## config.mk

```make
export PLATFORM = asap7
export DESIGN_NAME = matrix_multiply_sequencer
export DESIGN_NICKNAME = d
export VERILOG_FILES = /design/src/rtl/matrix_multiply_pkg.sv /design/src/rtl/matrix_multiply_ctrl_delay.sv /design/src/rtl/matrix_multiply_sequencer.sv
export SDC_FILE = /design/constraint.sdc
export NUM_CORES = 1
export LEC_CHECK = 0
export BUFFER_PORTS_ARGS = -buffer_cell BUFx2_ASAP7_75t_R
export CAP_MARGIN = 30
export CORE_MARGIN = 1
export CORE_UTILIZATION = 61
export CORNER = BC
export DETAILED_ROUTE_END_ITERATION = 16
export GPL_ROUTABILITY_DRIVEN = 0
export PLACE_DENSITY = 0.85
export SYNTH_ARGS = -nofsm -noshare
export SYNTH_HDL_FRONTEND = slang
export SYNTH_HIERARCHICAL = 1
export SYNTH_MINIMUM_KEEP_SIZE = 0
export SYNTH_SLANG_ARGS = --single-unit
```

## constraint.sdc

```tcl
# times in ps, capacitances in fF
create_clock -name clk -period 400 [get_ports clk]
set_input_delay 80 -clock clk [delete_from_list [all_inputs] [get_ports clk]]
set_output_delay 80 -clock clk [all_outputs]
set_load 1 [all_outputs]
```

## src/rtl/matrix_multiply_pkg.sv

```systemverilog
// Shared types for the matrix multiply sequencer: FSM states, the pipeline token
// that travels alongside RAM reads, and a counter sizing helper.
package matrix_multiply_pkg;

    localparam int MAX_ADDR_WIDTH = 32;

    typedef enum logic [1:0] {
        IDLE,
        ISSUE,
        DRAIN
    } state_t;

    typedef struct packed {
        logic                      valid;
        logic                      first;
        logic                      last;
        logic [MAX_ADDR_WIDTH-1:0] z_addr;
    } token_t;

    // Bits needed to count 0 .. n-1 (at least one bit).
    function automatic int cnt_width(input int n);
        int w;
        w = 1;
        while ((1 << w) < n) w++;
        return w;
    endfunction

endpackage

```

## src/rtl/matrix_multiply_ctrl_delay.sv

```systemverilog
// Fixed-depth shift register that delays control tokens so they line up with
// RAM read data.
module matrix_multiply_ctrl_delay
    import matrix_multiply_pkg::*;
#(
    parameter int DEPTH = 1
) (
    input  logic   clk,
    input  logic   rst,
    input  token_t tok_in,
    output token_t tok_out
);

    token_t [DEPTH-1:0] stage_reg;

    always_ff @(posedge clk or posedge rst) begin
        if (rst) begin
            stage_reg <= '0;
        end else begin
            stage_reg[0] <= tok_in;
            for (int i = 1; i < DEPTH; i++) begin
                stage_reg[i] <= stage_reg[i-1];
            end
        end
    end

    assign tok_out = stage_reg[DEPTH-1];

endmodule

```

## src/rtl/matrix_multiply_sequencer.sv

```systemverilog
// Sequences one Z = X*Y product: walks (r,c,k) row-major, drives RAM read
// addresses, and lines up MAC enables and Z writes with the RAM read latency.
module matrix_multiply_sequencer
    import matrix_multiply_pkg::*;
#(
    parameter int ADDR_WIDTH    = 8,
    parameter int X_ROWS        = 5,
    parameter int Y_COLS        = 3,
    parameter int X_COLS_Y_ROWS = 4,
    parameter int RAM_LATENCY   = 1
) (
    input  logic                  clk,
    input  logic                  rst,
    input  logic                  start,
    output logic                  busy,
    output logic                  done,
    output logic [ADDR_WIDTH-1:0] x_addr,
    output logic [ADDR_WIDTH-1:0] y_addr,
    output logic                  mac_en,
    output logic                  mac_clr,
    output logic [ADDR_WIDTH-1:0] z_addr,
    output logic                  z_wen
);

    localparam int K  = X_COLS_Y_ROWS;
    localparam int RW = cnt_width(X_ROWS);
    localparam int CW = cnt_width(Y_COLS);
    localparam int KW = cnt_width(K);

    if (RAM_LATENCY < 1 || ADDR_WIDTH < 1 || ADDR_WIDTH > MAX_ADDR_WIDTH ||
        X_ROWS < 1 || Y_COLS < 1 || K < 1 ||
        longint'(X_ROWS) * longint'(K) > (longint'(1) << ADDR_WIDTH) ||
        longint'(K) * longint'(Y_COLS) > (longint'(1) << ADDR_WIDTH) ||
        longint'(X_ROWS) * longint'(Y_COLS) > (longint'(1) << ADDR_WIDTH)) begin : g_bad_params
        $fatal(1, "matrix_multiply_sequencer: illegal parameter combination");
    end

    state_t                state_reg, state_next;
    logic [RW-1:0]         r_reg;
    logic [CW-1:0]         c_reg;
    logic [KW-1:0]         k_reg;
    logic [ADDR_WIDTH-1:0] x_base_reg, x_addr_reg, y_addr_reg, z_idx_reg, z_addr_reg;
    logic                  tuple_valid_reg, z_wen_reg, done_reg;
    logic                  last_k, last_c, last_r, final_tuple, launch, advance;
    token_t                issue_tok, mac_tok;

    assign last_k      = (k_reg == KW'(K - 1));
    assign last_c      = (c_reg == CW'(Y_COLS - 1));
    assign last_r      = (r_reg == RW'(X_ROWS - 1));
    assign final_tuple = last_r & last_c & last_k;
    assign launch      = (state_reg == IDLE) & start;
    assign advance     = (state_reg == ISSUE) & ~final_tuple;

    always_ff @(posedge clk or posedge rst) begin
        if (rst) state_reg <= IDLE;
        else     state_reg <= state_next;
    end

    always_comb begin
        state_next = state_reg;
        busy       = (state_reg != IDLE);
        case (state_reg)
            IDLE:    if (start)       state_next = ISSUE;
            ISSUE:   if (final_tuple) state_next = DRAIN;
            DRAIN:   if (done_reg)    state_next = IDLE;
            default:                  state_next = IDLE;
        endcase
    end

    // Counters describe the tuple currently on x_addr/y_addr; addresses move by
    // running bases so no multiplier is needed.
    always_ff @(posedge clk or posedge rst) begin
        if (rst) begin
            r_reg <= '0; c_reg <= '0; k_reg <= '0;
            x_base_reg <= '0; x_addr_reg <= '0; y_addr_reg <= '0; z_idx_reg <= '0;
            tuple_valid_reg <= 1'b0;
        end else begin
            tuple_valid_reg <= launch | advance;
            if (launch) begin
                r_reg <= '0; c_reg <= '0; k_reg <= '0;
                x_base_reg <= '0; x_addr_reg <= '0; y_addr_reg <= '0; z_idx_reg <= '0;
            end else if (advance) begin
                if (!last_k) begin
                    k_reg      <= k_reg + KW'(1);
                    x_addr_reg <= x_addr_reg + ADDR_WIDTH'(1);
                    y_addr_reg <= y_addr_reg + ADDR_WIDTH'(Y_COLS);
                end else begin
                    k_reg     <= '0;
                    z_idx_reg <= z_idx_reg + ADDR_WIDTH'(1);
                    if (!last_c) begin
                        c_reg      <= c_reg + CW'(1);
                        x_addr_reg <= x_base_reg;
                        y_addr_reg <= ADDR_WIDTH'(c_reg) + ADDR_WIDTH'(1);
                    end else begin
                        c_reg      <= '0;
                        r_reg      <= r_reg + RW'(1);
                        x_base_reg <= x_base_reg + ADDR_WIDTH'(K);
                        x_addr_reg <= x_base_reg + ADDR_WIDTH'(K);
                        y_addr_reg <= '0;
                    end
                end
            end
        end
    end

    always_comb begin
        issue_tok        = '0;
        issue_tok.valid  = tuple_valid_reg;
        issue_tok.first  = (k_reg == '0);
        issue_tok.last   = last_k;
        issue_tok.z_addr = MAX_ADDR_WIDTH'(z_idx_reg);
    end

    matrix_multiply_ctrl_delay #(
        .DEPTH (RAM_LATENCY)
    ) u_delay (
        .clk     (clk),
        .rst     (rst),
        .tok_in  (issue_tok),
        .tok_out (mac_tok)
    );

    // The accumulator holds the finished element one cycle after its last MAC.
    always_ff @(posedge clk or posedge rst) begin
        if (rst) begin
            z_wen_reg  <= 1'b0;
            done_reg   <= 1'b0;
            z_addr_reg <= '0;
        end else begin
            z_wen_reg <= mac_tok.valid & mac_tok.last;
            done_reg  <= mac_tok.valid & mac_tok.last &
                         (mac_tok.z_addr == MAX_ADDR_WIDTH'(X_ROWS * Y_COLS - 1));
            if (mac_tok.valid & mac_tok.last) z_addr_reg <= mac_tok.z_addr[ADDR_WIDTH-1:0];
        end
    end

    assign x_addr  = x_addr_reg;
    assign y_addr  = y_addr_reg;
    assign mac_en  = mac_tok.valid;
    assign mac_clr = mac_tok.valid & mac_tok.first;
    assign z_addr  = z_addr_reg;
    assign z_wen   = z_wen_reg;
    assign done    = done_reg;

endmodule

```

# Yosys cells after proc, flatten, opt, wreduce, memory -nomap -nowiden
# Cells that the tools add are included.
[op_classes] add_sub_neg=8 mux=29 n_bitwise=9 n_eq_ne=9 n_reduce_logical=9
[op_table] operator="8-bit two-way mux" n=13
[op_table] operator="2-bit two-way mux" n=10
[op_table] operator="8-bit by 1-bit adder with 8-bit output, second input constant" n=2
[op_table] operator="3-bit two-way mux" n=5
[op_table] operator="8-bit by 2-bit adder with 8-bit output, second input constant" n=1
[op_table] operator="8-bit by 3-bit adder with 8-bit output, second input constant" n=1
[op_table] operator="8-bit by 4-bit equality test with 1-bit output, second input constant" n=1
[op_table] operator="2-bit nonzero test" n=4
[op_table] operator="1-bit AND" n=7
[op_table] operator="2-bit equality test, second input constant" n=3
[op_table] operator="2-bit inequality test, second input constant" n=3
[op_table] operator="2-bit case mux with 3 select lines" n=1
[op_table] operator="3-bit AND reduction" n=2
[op_table] operator="2-bit by 1-bit adder with 2-bit output, second input constant" n=2
[op_table] operator="2-bit logical NOT" n=2
[op_table] operator="2-bit by 1-bit adder with 3-bit output, second input constant" n=1
[op_table] operator="3-bit by 1-bit adder with 3-bit output, second input constant" n=1
[op_table] operator="3-bit equality test, second input constant" n=1
[op_table] operator="2-bit by 1-bit equality test with 1-bit output, second input constant" n=1
[op_table] operator="2-bit AND reduction" n=1
[op_table] operator="1-bit inverter" n=1
[op_table] operator="1-bit OR" n=1
[totals] reg_bits=63 output_inout_bits=29 input_bits=3

# Depth between registers and ports, before layout
# Gate-level depths: netlist of the first run.
[logic_depth] word_depth=7 mapped_depth=9

# Hierarchy
# Netlist of the first run, hierarchy kept.
[by_module_without_submodules] module="matrix_multiply_sequencer" area_each_um2=41.466 instances=1 cells_each=305 seq_area_each_um2=18.954
[by_module_without_submodules] module="matrix_multiply_ctrl_delay" area_each_um2=15.936 instances=1 cells_each=72 seq_area_each_um2=13.268

# Least setup slack after synthesis of the first run
# No wires, ideal clock.
[synth_path] path_type="reg2reg" start="register k_reg[0]" end="register x_addr_reg[6], in the netlist x_addr[6]" stages_incl_launch_ff=9 t_arrival_ps=208.8 period_less_slack_ps=223.7 setup_ps=14.8 setup_slack_ps=176.3 path_cell_list="DFFASRHQNx1 -> OR2x2 -> BUFx6f -> OR5x1 -> BUFx3 -> OAI21x1 -> BUFx3 -> OA21x2 -> AO221x2"
[synth_via] elab_chain_cells=5 elab_cells_between_ends=8 classes_between="eq/ne: 1; mux: 3; bitwise: 3; reduce/logical: 1"
[synth_rtl] item="start: declaration" line_no="matrix_multiply_sequencer.sv:41" text="logic [KW-1:0] k_reg;"
[synth_rtl] item="start signal: assignment" line_no="matrix_multiply_sequencer.sv:84" text="k_reg <= k_reg + KW'(1);"
[synth_rtl] item="2-bit equality test *" line_no="matrix_multiply_sequencer.sv:47" text="assign last_k = (k_reg == KW'(K - 1));"
[synth_rtl] item="1-bit AND" line_no="matrix_multiply_sequencer.sv:50" text="assign final_tuple = last_r & last_c & last_k;"
[synth_rtl] item="1-bit inverter" line_no="matrix_multiply_sequencer.sv:52" text="assign advance = (state_reg == ISSUE) & ~final_tuple;"
[synth_rtl] item="1-bit AND" line_no="matrix_multiply_sequencer.sv:52"
[synth_rtl] item="2-bit nonzero test (no line)"
[synth_rtl] item="end signal: assignment" line_no="matrix_multiply_sequencer.sv:85" text="x_addr_reg <= x_addr_reg + ADDR_WIDTH'(1);"
[synth_rtl] item="end signal: assignment" line_no="matrix_multiply_sequencer.sv:92" text="x_addr_reg <= x_base_reg;"
[synth_rtl] item="end signal: assignment" line_no="matrix_multiply_sequencer.sv:98" text="x_addr_reg <= x_base_reg + ADDR_WIDTH'(K);"
[synth_rtl] item="end: declaration" line_no="matrix_multiply_sequencer.sv:42" text="logic [ADDR_WIDTH-1:0] x_base_reg, x_addr_reg, y_addr_reg, z_idx_reg, z_addr_reg;"
# Mark *: on every way between the ends. The rest lies on a longest branch, timed or not. The select of a mux whose other input is x is not followed.
# A chain may end at the register's enable or synchronous reset.

# Worst setup path after layout of the first run
[layout_path] start="register c_reg[0]" end="register y_addr_reg[4], in the netlist y_addr[4]"
[layout_via] elab_chain_cells=6
[layout_rtl] item="start: declaration" line_no="matrix_multiply_sequencer.sv:40" text="logic [CW-1:0] c_reg;"
[layout_rtl] item="start signal: assignment" line_no="matrix_multiply_sequencer.sv:91" text="c_reg <= c_reg + CW'(1);"
[layout_rtl] item="2-bit equality test" line_no="matrix_multiply_sequencer.sv:48" text="assign last_c = (c_reg == CW'(Y_COLS - 1));"
[layout_rtl] item="1-bit AND (2 in a row)" line_no="matrix_multiply_sequencer.sv:50"
[layout_rtl] item="1-bit inverter" line_no="matrix_multiply_sequencer.sv:52"
[layout_rtl] item="1-bit AND" line_no="matrix_multiply_sequencer.sv:52"
[layout_rtl] item="2-bit nonzero test (no line)"
[layout_rtl] item="end signal: assignment" line_no="matrix_multiply_sequencer.sv:86" text="y_addr_reg <= y_addr_reg + ADDR_WIDTH'(Y_COLS);"
[layout_rtl] item="end signal: assignment" line_no="matrix_multiply_sequencer.sv:93" text="y_addr_reg <= ADDR_WIDTH'(c_reg) + ADDR_WIDTH'(1);"
[layout_rtl] item="end: declaration" line_no="matrix_multiply_sequencer.sv:42"
# Every way passes these cells.

==> flow_summary.json, run 1 <==
{
  "critical_path_class": "reg2reg",
  "die_h_um": 11.70,
  "switching_power_mw": 0.4308,
  "ir_worst_vdd_v": 0.005118,
  "via_per_inst": 6.105,
  "cts_tree": "done",
  "syn_to_final_growth_pct": 16.51,
  "min_path_type": "reg2reg",
  "grt_max_degree": 51,
  "vias": 3596,
  "critical_path.cell_chain": "INVx1 -> OR5x1 -> OAI21x1 -> INVx3 -> AO21x1 -> OA211x2",
  "swShare_pct": 39.19,
  "grt_pass1_wl_um": 1518,
  "crit_arrival_ps": 314,
  "power.leakage_nw": 29.51,
  "skew_ps": 5.979,
  "p_clk_share_pct": 14.5,
  "drive_gt1_share_pct": 29.29,
  "route.antenna.remaining_nets": 0,
  "avgSynthCellArea_um2": 0.1523,
  "wl_m2_um": 299,
  "initial_core_util_pct": 62.84,
  "final_cell_area_um2": 66.88,
  "grtUsageTotal_pct": 8.501,
  "cts_max_level": 3,
  "power_frac_seq_pct": 43.0,
  "cp_slowest_cell": "DFFASRHQNx1",
  "ys.warnings.count": 33,
  "worst_slack_ps": 133.2,
  "cp-start-kind": "flop",
  "placementRows": 35,
  "setup_violations": 0,
  "core-area_um2": 91.34,
  "worstMarginPinSlew_ps": 125.0,
  "postCtsSetupBuffers": 0,
  "ioPinCount": 32,
  "ys_seq_area_share_pct": 56.13,
  "hpwl_um": 663.8,
  "slowest_delay_ps": 67,
  "min_period_ps": 266.8,
  "largest_register_ffs": 35,
  "cts_resized": 0,
  "wl_m3_um": 479,
  "r2r_start": "c_reg[0]",
  "hold_buffers": 0,
  "hold_start": "tuple_valid_reg",
  "cts.sinks": 85,
  "relSlewSlack_pct": 60.94,
  "rsz0062_at_grt": "false",
  "nets": 518,
  "setup-tns-final_ps": 0,
  "cp.required_ps": 447,
  "crit_start": "c_reg[0]",
  "wl_per_cell_um": 1.506,
  "port_buffers": 31,
  "p_comb_share_pct": 42.5,
  "drt-initial-drc-count": 141,
  "grt-ovfl-total": 0,
  "post-route-period-util_pct": 66.71,
  "dp_slack_ps": 142.3,
  "synth_flop_cell": "DFFASRHQNx1",
  "die_area_um2": 136.9,
  "max_freq_mhz": 3748,
  "slew_viol_final": 0,
  "drt_wl_total_um": 887,
  "dr_wl_m4_um": 87,
  "clk_latency_ps": 50,
  "crit_path_end_kind": "flop",
  "placed_area_um2": 65.45,
  "antenna_cells": 0,
  "cts_buffer_depth": 2,
  "ys_async_sr_fraction_pct": 100.0,
  "root_buffer": "BUFx2",
  "power.density_nw_per_um2": 16430,
  "fp.dieW_um": 11.70,
  "crit_path_max_fanout": 14,
  "top_layer_used": "M5",
  "synth.distinct_cells": 35,
  "clkTransAtPathRegs_ps": 31,
  "synthCells": 377,
  "power.internal_mw": 0.6683,
  "syn_area_um2": 57.40,
  "max_cap_viol_count": 0,
  "status": "complete, no violations",
  "numCtsBuffers": 9,
  "finalHoldViolations": 0,
  "grt_pass1_vias": 3423,
  "ys_ff_latch": 85,
  "cp_num_buf_inv": 2,
  "drcViolationCount": 0,
  "final_util_pct": 73.22,
  "power.total_mw": 1.099,
  "cpLargestDelayFamily": "compound AO/OA/AOI/OAI gates",
  "dr.pass1.iters": 3
}
[stage by stage]
stage	instances	hold WS [ps]
global placement	574	31.49
global route	589	30.92
CTS	589	29.87
finish	589	30.11
floorplan	483	30.83
detailed placement	574	31.56
[power groups by stage]
stage / sequential [mW] / combinational, mW / clock, mW
after global routing: 0.478 / 0.489 / 0.169
after CTS: 0.472 / 0.466 / 0.160
after floorplan: 0.463 / 0.416 / 0
final: 0.472 / 0.467 / 0.160
after global placement: 0.478 / 0.458 / 0
after detailed placement: 0.481 / 0.465 / 0
[cell families after synthesis]
kind of cell	after synthesis	share of synthesized area [%]
buffers and inverters	106	10.90
and+or+nand+nor	101	16.51
other	3	0.2286
xor gates and xnor gates	7	1.956
AOI/OAI and AO/OA	75	14.27
DFF	85	56.13
[final cells by class]
type / instances / area [µm²]
clock buffer: 9 / 0.6561
tie: 109 / 4.768
fill: 428 / 24.47
tap: 70 / 2.041
clock inverter: 6 / 0.7727
timing repair buffer: 32 / 2.347
inverter: 95 / 5.278
sequential: 85 / 32.22
multi-input combinational: 183 / 18.79
[cell usage after synthesis (8+ instances only)]
cell type / instances / area [µm²]
OR3x1: 12 / 1.050
INVx3: 37 / 2.697
AO21x1: 25 / 2.187
DFFASRHQNx1: 85 / 32.22
AND3x1: 19 / 1.662
AND2x2: 15 / 1.312
INVx1: 57 / 2.493
OA21x2: 22 / 2.245
OR2x2: 14 / 1.225
OR4x1: 14 / 1.429
NAND2x1: 8 / 0.6998
[final timing paths]
path                                        to  slack, ps  cells after the start
max                                  y_addr[4]        133                      6
min                        u_delay/tok_out[34]         30                      1
max reg2reg                          y_addr[4]        133                      6
min reg2reg                u_delay/tok_out[34]         30                      1
max in group asynchronous             r_reg[2]        300                      3
min in group asynchronous  u_delay/tok_out[13]         39                      2
[cell usage in the layout (no fill, tap or decap), drive strengths merged]
cell type and instances:
AO32 5, OA21 22, OR4 14, OA211 5, DFFASRHQN 85, NOR3 2, AO221 2, INV 100
AO22 1, TIELO 24, AND4 4, AO21 25, OAI21 7, AOI22 1, TIEHI 85, OR3 12
OR2 14, XNOR2 7, OA22 1, NAND2 8, NOR2 5, CKINVDC 1, AO31 2, AND5 1
BUF 41, AND2 15, AND3 19, AOI211 2, OR5 7, AOI21 2
[metal layers]
metal	vias to the layer above	GRT usage (%)
M2	1977	18.70
M4	26	2.263
M5	0	2.313
M7	-	0
M6	0	0
M1	1385	-
M3	208	18.31
[worst reg2reg max path, delay by kind of cell (launching register included)]
| family | cells | stage delay (ps) |
|---|---|---|
| DFF | 1 | 67 |
| buffers and inverters | 2 | 52 |
| and+or+nand+nor | 1 | 56 |
| AOI/OAI and AO/OA | 3 | 91 |
Power figures use the tool's default switching activity.
==> run 2, diff against run 1 <==
Settings changed: ABC_AREA from default to 1.
Clock period 400 ps to 250 ps, I/O delays scaled along.
==> flow_summary.json, run 2 <==
{
  "synthTopCellsByArea": "DFFASRHQNx1, NAND2x1, OAI21x1, NOR2x1, INVx3",
  "power.internal_mw": 0.9713,
  "avgSynthCellArea_um2": 0.1503,
  "ys.warnings.count": 33,
  "ys_top_cells_by_count": "DFFASRHQNx1, INVx1, NAND2x1",
  "switching_power_mw": 0.7509,
  "critical_path.cell_chain": "INVx2 -> NAND2x1 -> NOR2x2 -> NAND2x1 -> AOI21x1 -> INVx2 -> NAND2x1 -> AND2x2",
  "syn_area_um2": 62.23,
  "ys_async_sr_fraction_pct": 100.0,
  "grt-ovfl-total": 0,
  "setup-tns-final_ps": 0,
  "cp_num_buf_inv": 2,
  "synth_flop_cell": "DFFASRHQNx1",
  "ir_worst_vdd_v": 0.007904,
  "crit_path_max_fanout": 11,
  "drt_wl_total_um": 890,
  "via_per_inst": 5.695,
  "p_clk_share_pct": 17.5,
  "cts_buffer_depth": 2,
  "status": "complete, no violations",
  "min_period_ps": 226.5,
  "nets": 566,
  "yosysMostFrequentCell": "DFFASRHQNx1",
  "worstMarginPinSlew_ps": 133.1,
  "min_path_type": "in2async",
  "synthCells": 414,
  "yosysTopAreaCellShare_pct": 51.78,
  "syn_to_final_growth_pct": 16.96,
  "grt_pass1_vias": 3678,
  "route.antenna.remaining_nets": 0,
  "ioPinCount": 32,
  "cts_tree": "done",
  "cts.sinks": 85,
  "grt_pass1_wl_um": 1553,
  "drcViolationCount": 0,
  "die_h_um": 12.10,
  "ys_ff_latch": 85,
  "dr_wl_m4_um": 71,
  "grt_max_degree": 51,
  "grtUsageTotal_pct": 7.975,
  "swShare_pct": 43.60,
  "relSlewSlack_pct": 58.40,
  "power.density_nw_per_um2": 23660,
  "power.total_mw": 1.722,
  "slew_viol_final": 0,
  "root_buffer": "BUFx2",
  "fp.dieW_um": 12.10,
  "core-area_um2": 100.3,
  "drive_gt1_share_pct": 23.59,
  "postCtsSetupBuffers": 0,
  "clkTransAtPathRegs_ps": 30,
  "cts_max_level": 3,
  "crit_path_end_kind": "flop",
  "hold_buffers": 0,
  "slowest_delay_ps": 54,
  "clk_latency_ps": 49,
  "wl_per_cell_um": 1.386,
  "vias": 3656,
  "hpwl_um": 683.4,
  "setup_violations": 0,
  "cp_slowest_cell": "DFFASRHQNx1",
  "dr.pass1.iters": 4,
  "cp-start-kind": "flop",
  "numCtsBuffers": 9,
  "initial_core_util_pct": 62.02,
  "power.leakage_nw": 31.98,
  "post-route-period-util_pct": 90.58,
  "finalHoldViolations": 0,
  "cp.required_ps": 288,
  "largest_register_ffs": 35,
  "port_buffers": 31,
  "antenna_cells": 0,
  "rsz0062_at_grt": "false",
  "fillers": 513,
  "wl_m3_um": 477,
  "die_area_um2": 146.4,
  "crit_arrival_ps": 265,
  "max_cap_viol_count": 0,
  "crit_top_cell": "NAND2x1",
  "skew_ps": 4.253,
  "ys_seq_area_share_pct": 51.78,
  "critical_path_class": "reg2reg",
  "placementRows": 37,
  "drt-initial-drc-count": 108,
  "cpLargestDelayFamily": "simple AND/OR/NAND/NOR gates",
  "wl_m2_um": 317,
  "power_frac_seq_pct": 37.2,
  "cts_resized": 0,
  "synth.distinct_cells": 33,
  "max_freq_mhz": 4416,
  "yosys.area.top_type": "DFFASRHQNx1",
  "most-common-layout-cells": "DFFASRHQNx1, TIEHIx1, NAND2x1, INVx1",
  "p_comb_share_pct": 45.3
}
run 2: cell count changes after synthesis, sizes merged, moves of 9 or more:
cell and delta:
NAND3 +11, NOR2 +33, OA21 -15, AND3 -11
NAND2 +45, OR2 -14, OAI21 +26, AOI21 +9
run 2: per-layer routing:
layer | GRT usage, % | vias to the layer above | share of wire (%)
M7 | 0 | - | 0
M4 | 2.459 | 23 | 8.0
M3 | 17.03 | 146 | 54
M6 | 0 | 0 | 0
M5 | 2.907 | 0 | 2.8
M2 | 16.69 | 2028 | 36
M1 | - | 1459 | -
run 2: per-stage QoR:
step | util [%] | hold slack, ps | instance area, µm² | setup WS (ps) | cells
floorplan | - | 30.83 | 66.86 | 34.69 | 520
global placement | 70.95 | 35.46 | 71.19 | 29.97 | 626
detailed placement | 70.95 | 35.92 | 71.19 | 26.94 | 626
CTS | 72.54 | 12.70 | 72.78 | 24.46 | 642
global route | 72.54 | 8.342 | 72.78 | 14.51 | 642
finish | 72.54 | 7.690 | 72.78 | 23.54 | 642
run 2: logic make-up after synthesis:
logic type | synth area share (%)
AO/OA/AOI/OAI | 13.36
XOR/XNOR | 2.577
buffers and inverters | 9.560
flip-flops | 51.78
other | 0.2109
AND/OR/NAND/NOR | 22.52
run 2: final cells by class:
type / count / area (µm²) / share of cell area (%)
Sequential cell: 85 / 32.22 / 44.27
Multi-Input combinational cell: 228 / 23.93 / 32.87
Inverter: 91 / 5.161 / 7.091
Tie cell: 109 / 4.768 / 6.550
Timing Repair Buffer: 39 / 2.960 / 4.067
Tap cell: 74 / 2.158 / 2.965
Clock buffer: 12 / 1.239 / 1.703
Clock inverter: 4 / 0.3499 / 0.4808
run 2: worst reg2reg max path: cells and delay by family (launching register included):
family	cells	stage delay (ps)
AO/OA/AOI/OAI	1	33
buffers and inverters	2	48
flip-flops	1	54
AND/OR/NAND/NOR	5	82
run 2: worst paths after layout:
kind                            startpoint             endpoint  slack, ps  depth (start not counted)
setup / recovery                  c_reg[1]             k_reg[0]         24                          8
hold / removal                         rst  u_delay/tok_out[24]          8                          2
setup reg to reg                  c_reg[1]             k_reg[0]         24                          8
hold reg to reg            tuple_valid_reg  u_delay/tok_out[34]         32                          1
max in group asynchronous              rst             k_reg[1]        179                          3
min in group clk                     start         state_reg[1]         15                          2
run 2: power by group through the flow:
stage          combinational [mW]  clock (mW)  sequential, mW
3_5_place_dp                0.780           0           0.655
5_1_grt                     0.820       0.318           0.648
4_1_cts                     0.783       0.305           0.642
3_3_place_gp                0.774           0           0.652
6_report                    0.780       0.301           0.641
2_1_floorplan               0.674           0           0.645
==> run 3, diff against run 2 <==
Settings changed: CORE_ASPECT_RATIO from default to 1.1.
==> flow_summary.json, run 3 (synthesized netlist as in run 2, its figures left out) <==
{
  "core-area_um2": 98.07,
  "fp.dieW_um": 11.63,
  "switching_power_mw": 0.7577,
  "skew_ps": 4.239,
  "relSlewSlack_pct": 61.06,
  "largest_register_ffs": 35,
  "drcViolationCount": 0,
  "critical_path_class": "reg2reg",
  "cts_max_level": 3,
  "cts_tree": "done",
  "power_frac_seq_pct": 38.0,
  "grtUsageTotal_pct": 8.096,
  "max_freq_mhz": 4590,
  "p_comb_share_pct": 45.0,
  "cts_buffer_depth": 2,
  "cts_resized": 0,
  "hold_buffers": 0,
  "drive_gt1_share_pct": 23.32,
  "r2r-end": "z_idx_reg[5]",
  "min_path_type": "in2async",
  "dp_slack_ps": 39.92,
  "setup-tns-final_ps": 0,
  "numCtsBuffers": 9,
  "power.total_mw": 1.713,
  "via_per_inst": 5.752,
  "finalHoldViolations": 0,
  "worst_slack_ps": 32.15,
  "power.leakage_nw": 31.67,
  "hpwl_um": 700.9,
  "power.internal_mw": 0.9548,
  "most-common-layout-cells": "DFFASRHQNx1, TIEHIx1, NAND2x1, INVx1, BUFx2",
  "clk_latency_ps": 49,
  "max_cap_viol_count": 0,
  "syn_to_final_growth_pct": 16.64,
  "post-route-period-util_pct": 87.14,
  "final_util_pct": 74.01,
  "grt_pass1_vias": 3598,
  "die_area_um2": 146.5,
  "crit_arrival_ps": 253,
  "fillers": 505,
  "antenna_cells": 0,
  "grt_max_degree": 51,
  "r2r_cells": 8,
  "dr.pass1.iters": 4,
  "nets": 564,
  "crit_start": "k_reg[1]",
  "status": "complete, no violations",
  "ioPinCount": 32,
  "route.antenna.remaining_nets": 0,
  "swShare_pct": 44.24,
  "drt-initial-drc-count": 110,
  "port_buffers": 31,
  "fin_hold_ws_ps": 10.38,
  "r2r_start": "k_reg[1]",
  "clkTransAtPathRegs_ps": 30,
  "slew_viol_final": 0,
  "worstMarginPinSlew_ps": 124.6,
  "power.density_nw_per_um2": 23600,
  "cp.required_ps": 285,
  "final_cell_area_um2": 72.58,
  "rsz0062_at_grt": "false",
  "crit_path_end_kind": "flop",
  "die_h_um": 12.59,
  "grt_pass1_wl_um": 1568,
  "root_buffer": "BUFx2",
  "wl_per_cell_um": 1.414,
  "setup_violations": 0,
  "grt-ovfl-total": 0,
  "crit_path_max_fanout": 14,
  "initial_core_util_pct": 63.45,
  "fin_cells": 642,
  "cts.sinks": 85,
  "cp-start-kind": "flop",
  "drt_wl_total_um": 908,
  "min_period_ps": 217.9,
  "ir_worst_vdd_v": 0.009547,
  "placementRows": 38,
  "placed_area_um2": 71.08,
  "p_clk_share_pct": 17.1,
  "ff2ff_setup_slack_ps": 32,
  "vias": 3693,
  "place_inst": 626,
  "postCtsSetupBuffers": 0
}
run 3: cell types whose count changed in the layout (fill, tap and decap cells not counted):
cell	previous run	this run
BUFx2	40	41
BUFx3	8	6
BUFx8	2	1
INVx3	40	39
INVx4	1	2
run 3: how the worst max path moves through the flow:
stage	endpoint
6_report	z_idx_reg[5]
3_5_place_dp	k_reg[0]
2_1_floorplan	z_idx_reg[0]
3_3_place_gp	k_reg[0]
5_1_grt	z_idx_reg[5]
4_1_cts	r_reg[1]
run 3: layout make-up:
| cell class | instances | area [µm²] | share of cell area, % |
|---|---|---|---|
| flip-flops and latches | 85 | 32.22 | 44.40 |
| multi-input cells | 228 | 23.93 | 32.97 |
| repair buffers | 37 | 2.785 | 3.837 |
| inverters | 91 | 5.161 | 7.111 |
| clock inverters | 4 | 0.3645 | 0.5022 |
| tie cells | 109 | 4.768 | 6.569 |
| clock buffers | 12 | 1.137 | 1.567 |
| well taps | 76 | 2.216 | 3.053 |
run 3: per-layer routing:
| layer | track usage, % | vias up | routed length, µm |
|---|---|---|---|
| M7 | 0 | - | 0 |
| M1 | - | 1455 | - |
| M2 | 16.80 | 2033 | 312 |
| M6 | 0 | 0 | 0 |
| M5 | 2.849 | 0 | 21 |
| M4 | 2.020 | 20 | 80 |
| M3 | 17.85 | 185 | 494 |
run 3: power groups by stage:
stage	Combinational [mW]	Sequential [mW]	Clock, mW
floorplan	0.674	0.645	0
global placement	0.761	0.660	0
detailed placement	0.770	0.663	0
CTS	0.772	0.651	0.295
global route	0.805	0.658	0.309
finish	0.770	0.650	0.293
run 3: worst max-delay path: stages (launching register included):
cell         delay [ps]
DFFASRHQNx1          64
INVx3                12
NAND2x2              18
NOR2x2               15
AOI21x1              11
AOI21x1              21
BUFx3                34
NAND2x1              11
NAND2x1              11
